<file path="src/rtl/uart_pkg.sv">
// Shared UART definitions: FSM states, parity-control bit positions and default
// oversampling ratio. Used by the receiver here and by the transmitter.
package uart_pkg;

  localparam int unsigned OVERSAMPLE_DEF = 16;

  // Bit positions within the 2-bit parity control word
  localparam int unsigned PAR_EN  = 1;
  localparam int unsigned PAR_ODD = 0;

  typedef enum logic [2:0] {
    IDLE,
    START,
    DATA,
    PARITY,
    STOP,
    BREAK
  } uart_state_e;

endpackage

</file>
<file path="src/rtl/uart_rx_fifo_if.sv">
// FIFO write side and error pulses of the UART receiver.
//   fifowrfull  : FIFO full flag (into receiver)
//   fifowrreq   : one-cycle write strobe
//   fifodata    : received byte, valid with fifowrreq
//   parity_err  : one-cycle pulse, parity mismatch
//   frame_err   : one-cycle pulse, stop bit low
//   overrun_err : one-cycle pulse, good byte dropped because FIFO full
interface uart_rx_fifo_if;
  logic       fifowrfull;
  logic       fifowrreq;
  logic [7:0] fifodata;
  logic       parity_err;
  logic       frame_err;
  logic       overrun_err;

  modport master (
    input  fifowrfull,
    output fifowrreq, fifodata, parity_err, frame_err, overrun_err
  );

  modport slave (
    output fifowrfull,
    input  fifowrreq, fifodata, parity_err, frame_err, overrun_err
  );
endinterface

</file>
<file path="src/rtl/uart_rx_sync.sv">
// Two-flop synchroniser for an asynchronous input; resets to 1 (idle line).
//   clk, rst_n : clock, async active-low reset
//   d          : asynchronous input
//   q          : synchronised output
module uart_rx_sync (
  input  logic clk,
  input  logic rst_n,
  input  logic d,
  output logic q
);

  logic meta;

  always_ff @(posedge clk or negedge rst_n) begin
    if (!rst_n) begin
      meta <= 1'b1;
      q    <= 1'b1;
    end else begin
      meta <= d;
      q    <= meta;
    end
  end

endmodule

</file>
<file path="src/rtl/uart_rx_fifo.sv">
// UART receiver: oversamples rx, validates start/parity/stop, writes good
// bytes to a FIFO and pulses error flags for bad or dropped frames.
//   clk, rst_n : receive clock (OVERSAMPLE x baud), async active-low reset
//   parity     : [PAR_EN] enable, [PAR_ODD] odd(1)/even(0)
//   rx         : serial input, asynchronous
//   fifo       : FIFO write strobe/data, full flag and error pulses
module uart_rx_fifo
  import uart_pkg::*;
#(
  parameter int unsigned OVERSAMPLE = OVERSAMPLE_DEF
) (
  input  logic           clk,
  input  logic           rst_n,
  input  logic [1:0]     parity,
  input  logic           rx,
  uart_rx_fifo_if.master fifo
);

  localparam int unsigned CNT_W = $clog2(OVERSAMPLE);

  logic rx_s;

  uart_rx_sync u_sync (
    .clk   (clk),
    .rst_n (rst_n),
    .d     (rx),
    .q     (rx_s)
  );

  uart_state_e state_q, state_d;
  logic [CNT_W-1:0] cnt_q, cnt_d;
  logic [2:0] bitidx_q, bitidx_d;
  logic [7:0] shreg_q, shreg_d;
  logic       chk_q, chk_d;
  logic [1:0] par_q, par_d;
  logic       perr_q, perr_d;
  logic       wrreq_q, wrreq_d;
  logic [7:0] data_q, data_d;
  logic       perr_pulse_q, perr_pulse_d;
  logic       ferr_q, ferr_d;
  logic       oerr_q, oerr_d;

  logic cnt_half, cnt_last;
  assign cnt_half = (cnt_q == CNT_W'(OVERSAMPLE/2 - 1));
  assign cnt_last = (cnt_q == CNT_W'(OVERSAMPLE - 1));

  // State and output registers
  always_ff @(posedge clk or negedge rst_n) begin
    if (!rst_n) begin
      state_q      <= IDLE;
      cnt_q        <= '0;
      bitidx_q     <= '0;
      shreg_q      <= '0;
      chk_q        <= 1'b0;
      par_q        <= '0;
      perr_q       <= 1'b0;
      wrreq_q      <= 1'b0;
      data_q       <= '0;
      perr_pulse_q <= 1'b0;
      ferr_q       <= 1'b0;
      oerr_q       <= 1'b0;
    end else begin
      state_q      <= state_d;
      cnt_q        <= cnt_d;
      bitidx_q     <= bitidx_d;
      shreg_q      <= shreg_d;
      chk_q        <= chk_d;
      par_q        <= par_d;
      perr_q       <= perr_d;
      wrreq_q      <= wrreq_d;
      data_q       <= data_d;
      perr_pulse_q <= perr_pulse_d;
      ferr_q       <= ferr_d;
      oerr_q       <= oerr_d;
    end
  end

  // Frame sequencing and next-state/output decode
  always_comb begin
    state_d      = state_q;
    cnt_d        = cnt_q;
    bitidx_d     = bitidx_q;
    shreg_d      = shreg_q;
    chk_d        = chk_q;
    par_d        = par_q;
    perr_d       = perr_q;
    wrreq_d      = 1'b0;
    data_d       = data_q;
    perr_pulse_d = 1'b0;
    ferr_d       = 1'b0;
    oerr_d       = 1'b0;

    unique case (state_q)
      IDLE: begin
        if (!rx_s) begin
          state_d = START;
          cnt_d   = '0;
        end
      end

      START: begin
        if (cnt_half) begin
          if (rx_s) begin
            // Start bit gone high by its midpoint: treat as a glitch
            state_d = IDLE;
            cnt_d   = '0;
          end else begin
            state_d  = DATA;
            cnt_d    = '0;
            bitidx_d = '0;
            par_d    = parity;
            chk_d    = parity[PAR_ODD];
            perr_d   = 1'b0;
          end
        end else begin
          cnt_d = cnt_q + CNT_W'(1);
        end
      end

      DATA: begin
        if (cnt_last) begin
          cnt_d   = '0;
          shreg_d = {rx_s, shreg_q[7:1]};
          chk_d   = chk_q ^ rx_s;
          if (bitidx_q == 3'd7) begin
            state_d = par_q[PAR_EN] ? PARITY : STOP;
          end else begin
            bitidx_d = bitidx_q + 3'd1;
          end
        end else begin
          cnt_d = cnt_q + CNT_W'(1);
        end
      end

      PARITY: begin
        if (cnt_last) begin
          cnt_d   = '0;
          perr_d  = (rx_s != chk_q);
          state_d = STOP;
        end else begin
          cnt_d = cnt_q + CNT_W'(1);
        end
      end

      STOP: begin
        if (cnt_last) begin
          cnt_d = '0;
          // Leaving at the stop midpoint allows back-to-back frames
          if (!rx_s) begin
            ferr_d  = 1'b1;
            state_d = BREAK;
          end else if (perr_q) begin
            perr_pulse_d = 1'b1;
            state_d      = IDLE;
          end else if (fifo.fifowrfull) begin
            oerr_d  = 1'b1;
            state_d = IDLE;
          end else begin
            wrreq_d = 1'b1;
            data_d  = shreg_q;
            state_d = IDLE;
          end
        end else begin
          cnt_d = cnt_q + CNT_W'(1);
        end
      end

      BREAK: begin
        if (rx_s) begin
          state_d = IDLE;
        end
      end

      default: begin
        state_d = IDLE;
        cnt_d   = '0;
      end
    endcase
  end

  assign fifo.fifowrreq   = wrreq_q;
  assign fifo.fifodata    = data_q;
  assign fifo.parity_err  = perr_pulse_q;
  assign fifo.frame_err   = ferr_q;
  assign fifo.overrun_err = oerr_q;

endmodule

</file>
<file path="src/flat_wrapper.sv">
// flat-port wrapper written by rule: the top's interface ports become plain ports
module uart_rx_fifo_flat import uart_pkg::*;
#(
  parameter int unsigned OVERSAMPLE = OVERSAMPLE_DEF
)
  (clk, rst_n, parity, rx, fifo_fifowrfull, fifo_fifowrreq, fifo_fifodata, fifo_parity_err, fifo_frame_err, fifo_overrun_err);
  uart_rx_fifo_if fifo_i ();
  input  logic clk;
  input  logic rst_n;
  input  logic [1:0] parity;
  input  logic rx;
  input wire logic [$bits(fifo_i.fifowrfull)-1:0] fifo_fifowrfull;
  output wire logic [$bits(fifo_i.fifowrreq)-1:0] fifo_fifowrreq;
  output wire logic [$bits(fifo_i.fifodata)-1:0] fifo_fifodata;
  output wire logic [$bits(fifo_i.parity_err)-1:0] fifo_parity_err;
  output wire logic [$bits(fifo_i.frame_err)-1:0] fifo_frame_err;
  output wire logic [$bits(fifo_i.overrun_err)-1:0] fifo_overrun_err;
  assign fifo_i.fifowrfull = fifo_fifowrfull;
  assign fifo_fifowrreq = fifo_i.fifowrreq;
  assign fifo_fifodata = fifo_i.fifodata;
  assign fifo_parity_err = fifo_i.parity_err;
  assign fifo_frame_err = fifo_i.frame_err;
  assign fifo_overrun_err = fifo_i.overrun_err;
  uart_rx_fifo #(.OVERSAMPLE(OVERSAMPLE)) u_core (.clk(clk), .rst_n(rst_n), .parity(parity), .rx(rx), .fifo(fifo_i));
endmodule
</file>
<file path="config.mk">
export PLATFORM = ihp-sg13g2
export DESIGN_NAME = uart_rx_fifo_flat
export DESIGN_NICKNAME = d
export VERILOG_FILES = /design/src/rtl/uart_pkg.sv /design/src/rtl/uart_rx_fifo_if.sv /design/src/rtl/uart_rx_sync.sv /design/src/rtl/uart_rx_fifo.sv /design/src/flat_wrapper.sv
export SDC_FILE = /design/constraint.sdc
export NUM_CORES = 1
export LEC_CHECK = 0
export BUFFER_PORTS_ARGS = -buffer_cell sg13g2_buf_2
export CORE_MARGIN = 20
export CORE_UTILIZATION = 45
export DETAILED_ROUTE_END_ITERATION = 10
export GPL_TIMING_DRIVEN = 0
export PLACE_DENSITY = 0.65
export SETUP_SLACK_MARGIN = 0.3
export SLEW_MARGIN = 10
export SYNTH_ARGS = -nofsm -noshare
export SYNTH_HDL_FRONTEND = slang
export SYNTH_SLANG_ARGS = --single-unit
export TNS_END_PERCENT = 10
</file>
<file path="constraint.sdc">
create_clock -name clk -period 1.45 [get_ports clk]
set_clock_uncertainty 0.1 [all_clocks]
set_input_delay 0.29 -clock clk [delete_from_list [all_inputs] [get_ports clk]]
set_output_delay 0.29 -clock clk [all_outputs]
set_load 0.02 [all_outputs]
</file>
==> impl_metrics.json, run 1 <==
{
  "power_mw": 2.56,
  "die_x_um": 123,
  "viasPerCell": 6.46,
  "wl_per_cell_um": 25.7,
  "synth_common_cells": "dfrbpq_1 (35), mux2_1 (22), nor2_1 (16), a21oi_1 (13), inv_1 (12)",
  "rsz0062_at_grt": "true",
  "clockBufferDepth": 2,
  "pwr_density_cell_nw_per_um2": 684,
  "setup_tns_ns": 0,
  "path_clk_slew_ns": 0.05,
  "avgSynthCellArea_um2": 18.7,
  "clock_sinks": 35,
  "num_tap_cells": 0,
  "wirelength_metal2_um": 3110,
  "cp.required_ns": 1.46,
  "peakVddDrop_mv": 6.69,
  "status": "completed",
  "dieArea_um2": 15100,
  "drive_gt1_share_pct": 21.6,
  "layout_min_cycle_time_ns": 1.29,
  "antenna_found_initial": 0,
  "grt_max_degree": 9,
  "io_buffers": 17,
  "maxCapViolations": 0,
  "ant_nets": 0,
  "place.gp.congestion": 0.491,
  "drt_iter0_drc": 113,
  "synthTopCellsByArea": "dfrbpq_1 (56%), mux2_1 (13%), a21oi_1 (3.8%), nor2_1 (3.8%), o21ai_1 (3.2%)",
  "grt_pass1_wl_um": 9220,
  "drv_fanout": 0,
  "cts_buffers": 9,
  "p_leak_nw": 197,
  "startpoint_type": "register",
  "ys.flop_type": "dfrbpq_1",
  "p_comb_share_pct": 23.5,
  "post-synth-top-count-cell": "dfrbpq_1",
  "synth_warnings": 1,
  "ioPinCount": 18,
  "syn2layout_area_growth_pct": 20.9,
  "critPathKind": "reg -> reg",
  "swShare_pct": 24.1,
  "cp_max_fo": 8,
  "drt_wl_total_um": 5830,
  "initial_core_util_pct": 47.1,
  "wl_metal3_um": 2410,
  "hold_viol_final": 0,
  "h-tree-depth": 3,
  "critPathCaptureType": "register",
  "critPathBufInv": 2,
  "path_delay_family": "simple AND/OR/NAND/NOR gates",
  "yosysTopAreaCell": "dfrbpq_1",
  "power_switching_mw": 0.617,
  "place_hpwl_um": 4100,
  "ys_seq_elements": 35,
  "antenna_cells": 0,
  "grt-ovfl-total": 0,
  "netlist_area_um2": 3090,
  "drt_pass1_iterations": 4,
  "finalCritPeriodShare_pct": 89.0,
  "path_cells": "nand4_1 -> or4_1 -> nor3_2 -> buf_8 -> buf_16 -> mux2_1",
  "drc": 0,
  "cts-root-buf": "buf_4",
  "hold_class": "in -> reg",
  "cpPeakStageDelay_ns": 0.24,
  "core-area_um2": 6550,
  "syn_inst": 165,
  "drv_slew": 0,
  "rows": 21,
  "slowest_stage": "or4_1",
  "num_vias": 1466,
  "clk_latency_ns": 0.23,
  "intPower_mw": 1.94,
  "nets": 228,
  "setup_violations": 0,
  "seq_area_frac_synth_pct": 55.5,
  "cp_data_arrival_time_ns": 1.30,
  "worst_pin_slew_ns": 0.283,
  "relSlewSlack_pct": 88.7,
  "seqPwrFrac_pct": 57.5,
  "die_h_um": 123,
  "grt_pass1_vias": 1418,
  "clock.fmax_mhz": 775,
  "synth_top_area_share_pct": 55.5,
  "clock_power_share_pct": 19.0,
  "grtUsageTotal_pct": 5.52,
  "cts_tree": "built",
  "yosysUniqueCellTypes": 26,
  "synth.net_count": 171,
  "wl_metal4_um": 321
}
[state kept, by name, indices dropped and copies added, names as in the netlist]
| signal | flops |
|---|---|
| u_core.u_sync.q | 1 |
| u_core.state_q | 3 |
| u_core.fifo.fifodata | 8 |
| u_core.shreg_q | 8 |
| u_core.fifo.fifowrreq | 1 |
| u_core.fifo.parity_err | 1 |
| u_core.perr_q | 1 |
| u_core.bitidx_q | 3 |
| u_core.cnt_q | 4 |
| u_core.u_sync.meta | 1 |
| u_core.fifo.overrun_err | 1 |
| u_core.fifo.frame_err | 1 |
| u_core.chk_q | 1 |
| u_core.par_q | 1 |
[metal layers]
layer | track usage (%) | part of all wire, % | up-vias
Metal1 | - | - | 729
Metal2 | 15.2 | 53 | 666
Metal3 | 7.82 | 41 | 71
Metal4 | 0 | 5.5 | 0
Metal5 | 0 | 0 | -
[logic make-up (layout without fill, tap and decap cells)]
group / Yosys count / count (layout) / share of synthesized area [%]
XOR/XNOR: 2 / 2 / 0.940
multiplexers: 22 / 22 / 12.9
AO/OA/AOI/OAI: 30 / 30 / 9.40
buffers and inverters: 20 / 82 / 4.58
flip-flops: 35 / 35 / 55.5
AND/OR/NAND/NOR: 56 / 56 / 16.6
[layout make-up]
cell class                      instances  area, µm²
Multi-Input combinational cell        110       1250
Buffer                                  8       78.0
Timing Repair Buffer                   46        441
Clock buffer                           11        145
Fill cell                             351       2820
Clock inverter                          5       27.2
Sequential cell                        35       1720
Inverter                               12       67.1
[stage by stage]
step           utilization [%]  instance area (µm²)  hold slack, ns  cells  setup WS, ns
2_1_floorplan                -                 3090          0.0836    165         0.177
3_3_place_gp              49.6                 3250          0.0871    182       0.00859
3_5_place_dp              51.1                 3350          0.0888    196        -0.272
4_1_cts                   56.5                 3710          0.0646    224         0.181
5_1_grt                   57.0                 3730          0.0535    227         0.113
6_report                  57.0                 3730          0.0692    227         0.159
[layout by cell type, fill, tap and decap left out, drive strengths merged, types with 2 or more instances in the layout]
master / netlist / final
a22oi: 4 / 4
a21oi: 13 / 13
nand2: 9 / 9
or2: 3 / 3
inv: 12 / 17
dfrbpq: 35 / 35
nor3: 7 / 7
nor4: 2 / 2
buf: 8 / 65
nor2: 16 / 16
nand4: 2 / 2
and2: 2 / 2
nor2b: 4 / 4
nand2b: 2 / 2
a221oi: 2 / 2
mux2: 22 / 22
xnor2: 2 / 2
nand3: 3 / 3
and4: 3 / 3
o21ai: 11 / 11
[power groups by stage]
stage	Combinational [mW]	Clock (mW)	Sequential, mW
after floorplan	0.357	0	1.49
after global placement	0.433	0	1.50
after detailed placement	0.487	0	1.51
after CTS	0.570	0.496	1.47
after global routing	0.646	0.542	1.47
final	0.601	0.485	1.47
[what timing repair did]
item | 4_1_cts | 5_1_grt
pin swaps | 5 | 2
setup endpoints to repair | 32 | 27
gates cloned | 0 | 0
setup buffers | 12 | 3
endpoints found under the hold margin | 0 | 0
gates resized for setup | 18 | 3
hold buffers | 0 | 0
[final timing paths]
check | slack, ns | start | endpoint | cells after the start
max in group asynchronous | 0.51 | rst_n | u_core.fifo.fifodata[0] | 4
max reg2reg | 0.16 | u_core.cnt_q[3] | u_core.fifo.fifodata[1] | 6
min | 0.07 | rx | u_core.u_sync.meta | 2
min in group asynchronous | 0.24 | rst_n | u_core.cnt_q[2] | 2
max | 0.16 | u_core.cnt_q[3] | u_core.fifo.fifodata[1] | 6
min reg2reg | 0.10 | u_core.u_sync.meta | u_core.u_sync.q | 0
Note: power is estimated with default switching activity, not from simulation.
==> run 2, diff against run 1 <==
- CORE_MARGIN: 20 -> default
==> impl_metrics.json, run 2 (synthesized netlist as in run 1, its figures left out) <==
{
  "worst_pin_slew_ns": 0.257,
  "clock_sinks": 35,
  "rr_endpoint": "u_core.state_q[2]",
  "dp_slack_ns": -0.254,
  "multi_input_area_um2": 1260,
  "cp.required_ns": 1.45,
  "maxCapViolations": 0,
  "viasPerCell": 6.25,
  "status": "completed",
  "fillCellCount": 349,
  "critPathBufInv": 2,
  "initial_core_util_pct": 47.1,
  "hold_class": "in -> reg",
  "grt_max_degree": 9,
  "syn2layout_area_growth_pct": 21.7,
  "cp_max_fo": 4,
  "final_common_cell": "buf_1",
  "hold_viol_final": 0,
  "die_h_um": 118,
  "grt_pass1_vias": 1451,
  "clockBufferDepth": 2,
  "ioPinCount": 18,
  "wl_metal3_um": 2450,
  "io_buffers": 17,
  "pwr_density_cell_nw_per_um2": 680,
  "core-area_um2": 6550,
  "layout_min_cycle_time_ns": 1.27,
  "startpoint_type": "register",
  "p_leak_nw": 196,
  "place.gp.congestion": 0.462,
  "antenna_found_initial": 0,
  "regArea_um2": 1720,
  "setup_violations": 0,
  "cts_tree": "built",
  "wl_metal4_um": 349,
  "antenna_cells": 0,
  "final_cell_mix": "buf_1 (32), dfrbpq_1 (31), buf_2 (22), mux2_1 (22)",
  "num_tap_cells": 0,
  "nets": 231,
  "cts_buffers": 9,
  "path_cells": "nand4_1 -> buf_2 -> buf_1 -> o21ai_1 -> nand2b_1 -> a21oi_2 -> mux2_1",
  "cp_data_arrival_time_ns": 1.27,
  "critPathCaptureType": "register",
  "drt_wl_total_um": 5690,
  "peakVddDrop_mv": 4.27,
  "num_vias": 1438,
  "cts-root-buf": "buf_4",
  "place_hpwl_um": 3840,
  "slowest_stage": "dfrbpq_2",
  "drv_fanout": 0,
  "path_clk_slew_ns": 0.05,
  "min_to": "u_core.u_sync.meta",
  "die_x_um": 118,
  "finalCritPeriodShare_pct": 87.5,
  "fin_hold_ws_ns": 0.0677,
  "ff2ff_setup_slack_ns": 0.18,
  "relSlewSlack_pct": 89.7,
  "dieArea_um2": 13900,
  "rr_startpoint": "u_core.cnt_q[0]",
  "reg2reg_depth": 7,
  "min_path_cells": 2,
  "grt-ovfl-total": 0,
  "drc": 0,
  "grt_pass1_wl_um": 9170,
  "path_delay_family": "simple AND/OR/NAND/NOR gates",
  "setup_slack_ns": 0.181,
  "clock.fmax_mhz": 788,
  "grtUsageTotal_pct": 5.99,
  "rows": 21,
  "drv_slew": 0,
  "cpPeakStageDelay_ns": 0.19,
  "drive_gt1_share_pct": 20.9,
  "wl_per_cell_um": 24.7,
  "clk_latency_ns": 0.22,
  "drt_pass1_iterations": 4,
  "drt_iter0_drc": 105,
  "hp-start": "rx",
  "rsz0062_at_grt": "true",
  "ant_nets": 0,
  "critPathKind": "reg -> reg",
  "h-tree-depth": 3,
  "wirelength_metal2_um": 2890
}
==> run 2: cell type report <==
type | count | area share (%)
Sequential cell | 35 | 45.8
Clock buffer | 11 | 3.86
Inverter | 12 | 1.79
Multi-Input combinational cell | 110 | 33.5
Clock inverter | 5 | 0.724
Buffer | 8 | 2.08
Timing Repair Buffer | 49 | 12.3
==> run 2: worst max path at each step <==
| stage | startpoint | end | cells after the start |
|---|---|---|---|
| floorplan | u_core.cnt_q[3] | u_core.fifo.fifodata[0] | 5 |
| global placement | u_core.cnt_q[3] | u_core.fifo.fifodata[6] | 5 |
| detailed placement | u_core.cnt_q[3] | u_core.fifo.fifodata[6] | 6 |
| CTS | u_core.cnt_q[0] | u_core.fifo.fifodata[6] | 6 |
| global route | u_core.state_q[2] | u_core.bitidx_q[2] | 8 |
| finish | u_core.cnt_q[0] | u_core.state_q[2] | 7 |
==> run 2: timing repair <==
| item | in CTS | in global routing |
|---|---|---|
| hold buffers | 0 | 0 |
| setup endpoints to repair | 32 | 28 |
| setup buffers | 9 | 9 |
| resized for setup | 16 | 4 |
| pin swaps | 3 | 4 |
==> run 2: stage by stage <==
stage	instance area (µm²)	instances	TNS [ns]	utilization [%]	power, mW
2_1_floorplan	3090	165	0	-	1.84
3_3_place_gp	3250	182	0	49.6	1.94
3_5_place_dp	3350	196	-2.61	51.1	1.99
4_1_cts	3680	221	0	56.1	2.53
5_1_grt	3760	230	0	57.3	2.67
6_report	3760	230	0	57.3	2.56
==> run 2: per-layer routing <==
metal / share of wire [%] / vias up / track usage [%]
Metal5: 0 / - / 0
Metal4: 6.1 / 0 / 0.308
Metal3: 43 / 67 / 8.89
Metal2: 51 / 640 / 15.7
Metal1: - / 731 / -
==> run 2: where the power goes <==
group | internal, mW | switching, mW
registers | 1.43 | 0.0307
clock network | 0.253 | 0.240
logic | 0.257 | 0.341
==> run 3, diff against run 2 <==
- clock period: 1.45 -> 1.6 ns (I/O delays scaled with it)
==> impl_metrics.json, run 3 (synthesized netlist as in run 1, its figures left out) <==
{
  "core-area_um2": 6550,
  "seqPwrFrac_pct": 57.6,
  "wl_metal3_um": 2430,
  "grt-ovfl-total": 0,
  "grt_pass1_vias": 1421,
  "cts_buffers": 9,
  "dp_slack_ns": -0.222,
  "nets": 228,
  "hold_class": "reg -> reg",
  "setup_violations": 0,
  "pwr_density_cell_nw_per_um2": 619,
  "antenna_cells": 0,
  "wl_per_cell_um": 25.3,
  "setup_tns_ns": 0,
  "slowest_stage": "nand3_1",
  "finalCritPeriodShare_pct": 80.2,
  "drt_wl_total_um": 5700,
  "multi_input_area_um2": 1260,
  "intPower_mw": 1.75,
  "cpPeakStageDelay_ns": 0.22,
  "fillCellCount": 354,
  "rsz0062_at_grt": "true",
  "regArea_um2": 1720,
  "drive_gt1_share_pct": 22.7,
  "wl_metal4_um": 241,
  "clock_sinks": 35,
  "hold_viol_final": 0,
  "syn2layout_area_growth_pct": 20.8,
  "place.gp.congestion": 0.459,
  "viasPerCell": 6.36,
  "cp_data_arrival_time_ns": 1.28,
  "initial_core_util_pct": 47.1,
  "setup_slack_ns": 0.317,
  "clockBufferDepth": 2,
  "h-tree-depth": 3,
  "final_common_cell": "dfrbpq_1",
  "die_x_um": 118,
  "swShare_pct": 24.0,
  "worst_pin_slew_ns": 0.249,
  "path_cells": "buf_1 -> nand3_1 -> buf_1 -> xnor2_1 -> a22oi_1 -> or2_1 -> o21ai_1",
  "wirelength_metal2_um": 2980,
  "path_clk_slew_ns": 0.05,
  "drv_fanout": 0,
  "cts-root-buf": "buf_4",
  "drt_pass1_iterations": 4,
  "ioPinCount": 18,
  "instances_no_fill": 225,
  "post-route-util_pct": 56.9,
  "grtUsageTotal_pct": 6.05,
  "die_h_um": 118,
  "drv_slew": 0,
  "p_comb_share_pct": 24.0,
  "ant_nets": 0,
  "power_switching_mw": 0.555,
  "clk_latency_ns": 0.23,
  "num_tap_cells": 0,
  "layout_min_cycle_time_ns": 1.28,
  "io_buffers": 17,
  "critPathKind": "reg -> reg",
  "fin_hold_ws_ns": 0.0941,
  "clock_power_share_pct": 18.3,
  "cts_tree": "built",
  "grt_max_degree": 9,
  "peakVddDrop_mv": 2.86,
  "placedCellCount": 196,
  "antenna_found_initial": 0,
  "path_common_cell": "buf_1",
  "cp.required_ns": 1.60,
  "critPathCaptureType": "register",
  "cp_max_fo": 7,
  "relSlewSlack_pct": 90.1,
  "final_cell_mix": "dfrbpq_1 (31), buf_1 (25), buf_2 (23)",
  "place_hpwl_um": 3890,
  "grt_pass1_wl_um": 9150,
  "drc": 0,
  "rows": 21,
  "p_leak_nw": 197,
  "drt_iter0_drc": 70,
  "dieArea_um2": 13900,
  "cts_hold_buf": 0,
  "routed.top_layer": "Metal5",
  "maxCapViolations": 0,
  "startpoint_type": "register",
  "num_vias": 1432,
  "status": "completed",
  "clock.fmax_mhz": 779
}
==> run 3: through the flow <==
stage | cell area (µm²) | total power [mW]
global route | 3730 | 2.42
finish | 3730 | 2.31
CTS | 3640 | 2.27
floorplan | 3090 | 1.67
detailed placement | 3340 | 1.80
global placement | 3240 | 1.75
==> run 3: critical path: cells and delay by family (launching register included) <==
kind                   cells  cell delay, ns
buffers and inverters      2            0.28
flip-flops                 1            0.19
AO/OA/AOI/OAI              2            0.17
XOR/XNOR                   1            0.11
AND/OR/NAND/NOR            2            0.32
==> run 3: worst paths after layout <==
path	to	cells after the start	from	slack [ns]
setup / recovery	u_core.cnt_q[3]	7	u_core.cnt_q[0]	0.32
hold / removal	u_core.u_sync.q	0	u_core.u_sync.meta	0.09
setup reg to reg	u_core.cnt_q[3]	7	u_core.cnt_q[0]	0.32
hold reg to reg	u_core.u_sync.q	0	u_core.u_sync.meta	0.09
max in group asynchronous	u_core.fifo.fifodata[1]	4	rst_n	0.59
min in group asynchronous	u_core.perr_q	2	rst_n	0.29
==> run 3: metal layers <==
metal | global-route usage [%] | up-vias
Metal1 | - | 724
Metal2 | 16.1 | 642
Metal3 | 8.95 | 60
Metal4 | 0.103 | 6
Metal5 | 0 | -
==> run 3: power groups by stage <==
stage / Combinational (mW) / Clock [mW] / Sequential (mW)
after floorplan: 0.324 / 0 / 1.34
after global placement: 0.396 / 0 / 1.36
after detailed placement: 0.437 / 0 / 1.36
after CTS: 0.507 / 0.436 / 1.33
after global routing: 0.607 / 0.475 / 1.33
final: 0.555 / 0.423 / 1.33
==> run 3: cell type report <==
cell class                      count  share of cell area (%)
Sequential cell                    35                    46.2
Buffer                              8                    2.14
Multi-Input combinational cell    110                    33.7
Timing Repair Buffer               46                    12.0
Clock inverter                      5                   0.730
Clock buffer                        9                    3.50
Inverter                           12                    1.80
==> run 3: what timing repair did <==
item | in CTS | in global routing
pin swaps | 3 | 5
resized for setup | 15 | 13
setup endpoints to repair | 26 | 24
setup buffers | 9 | 6
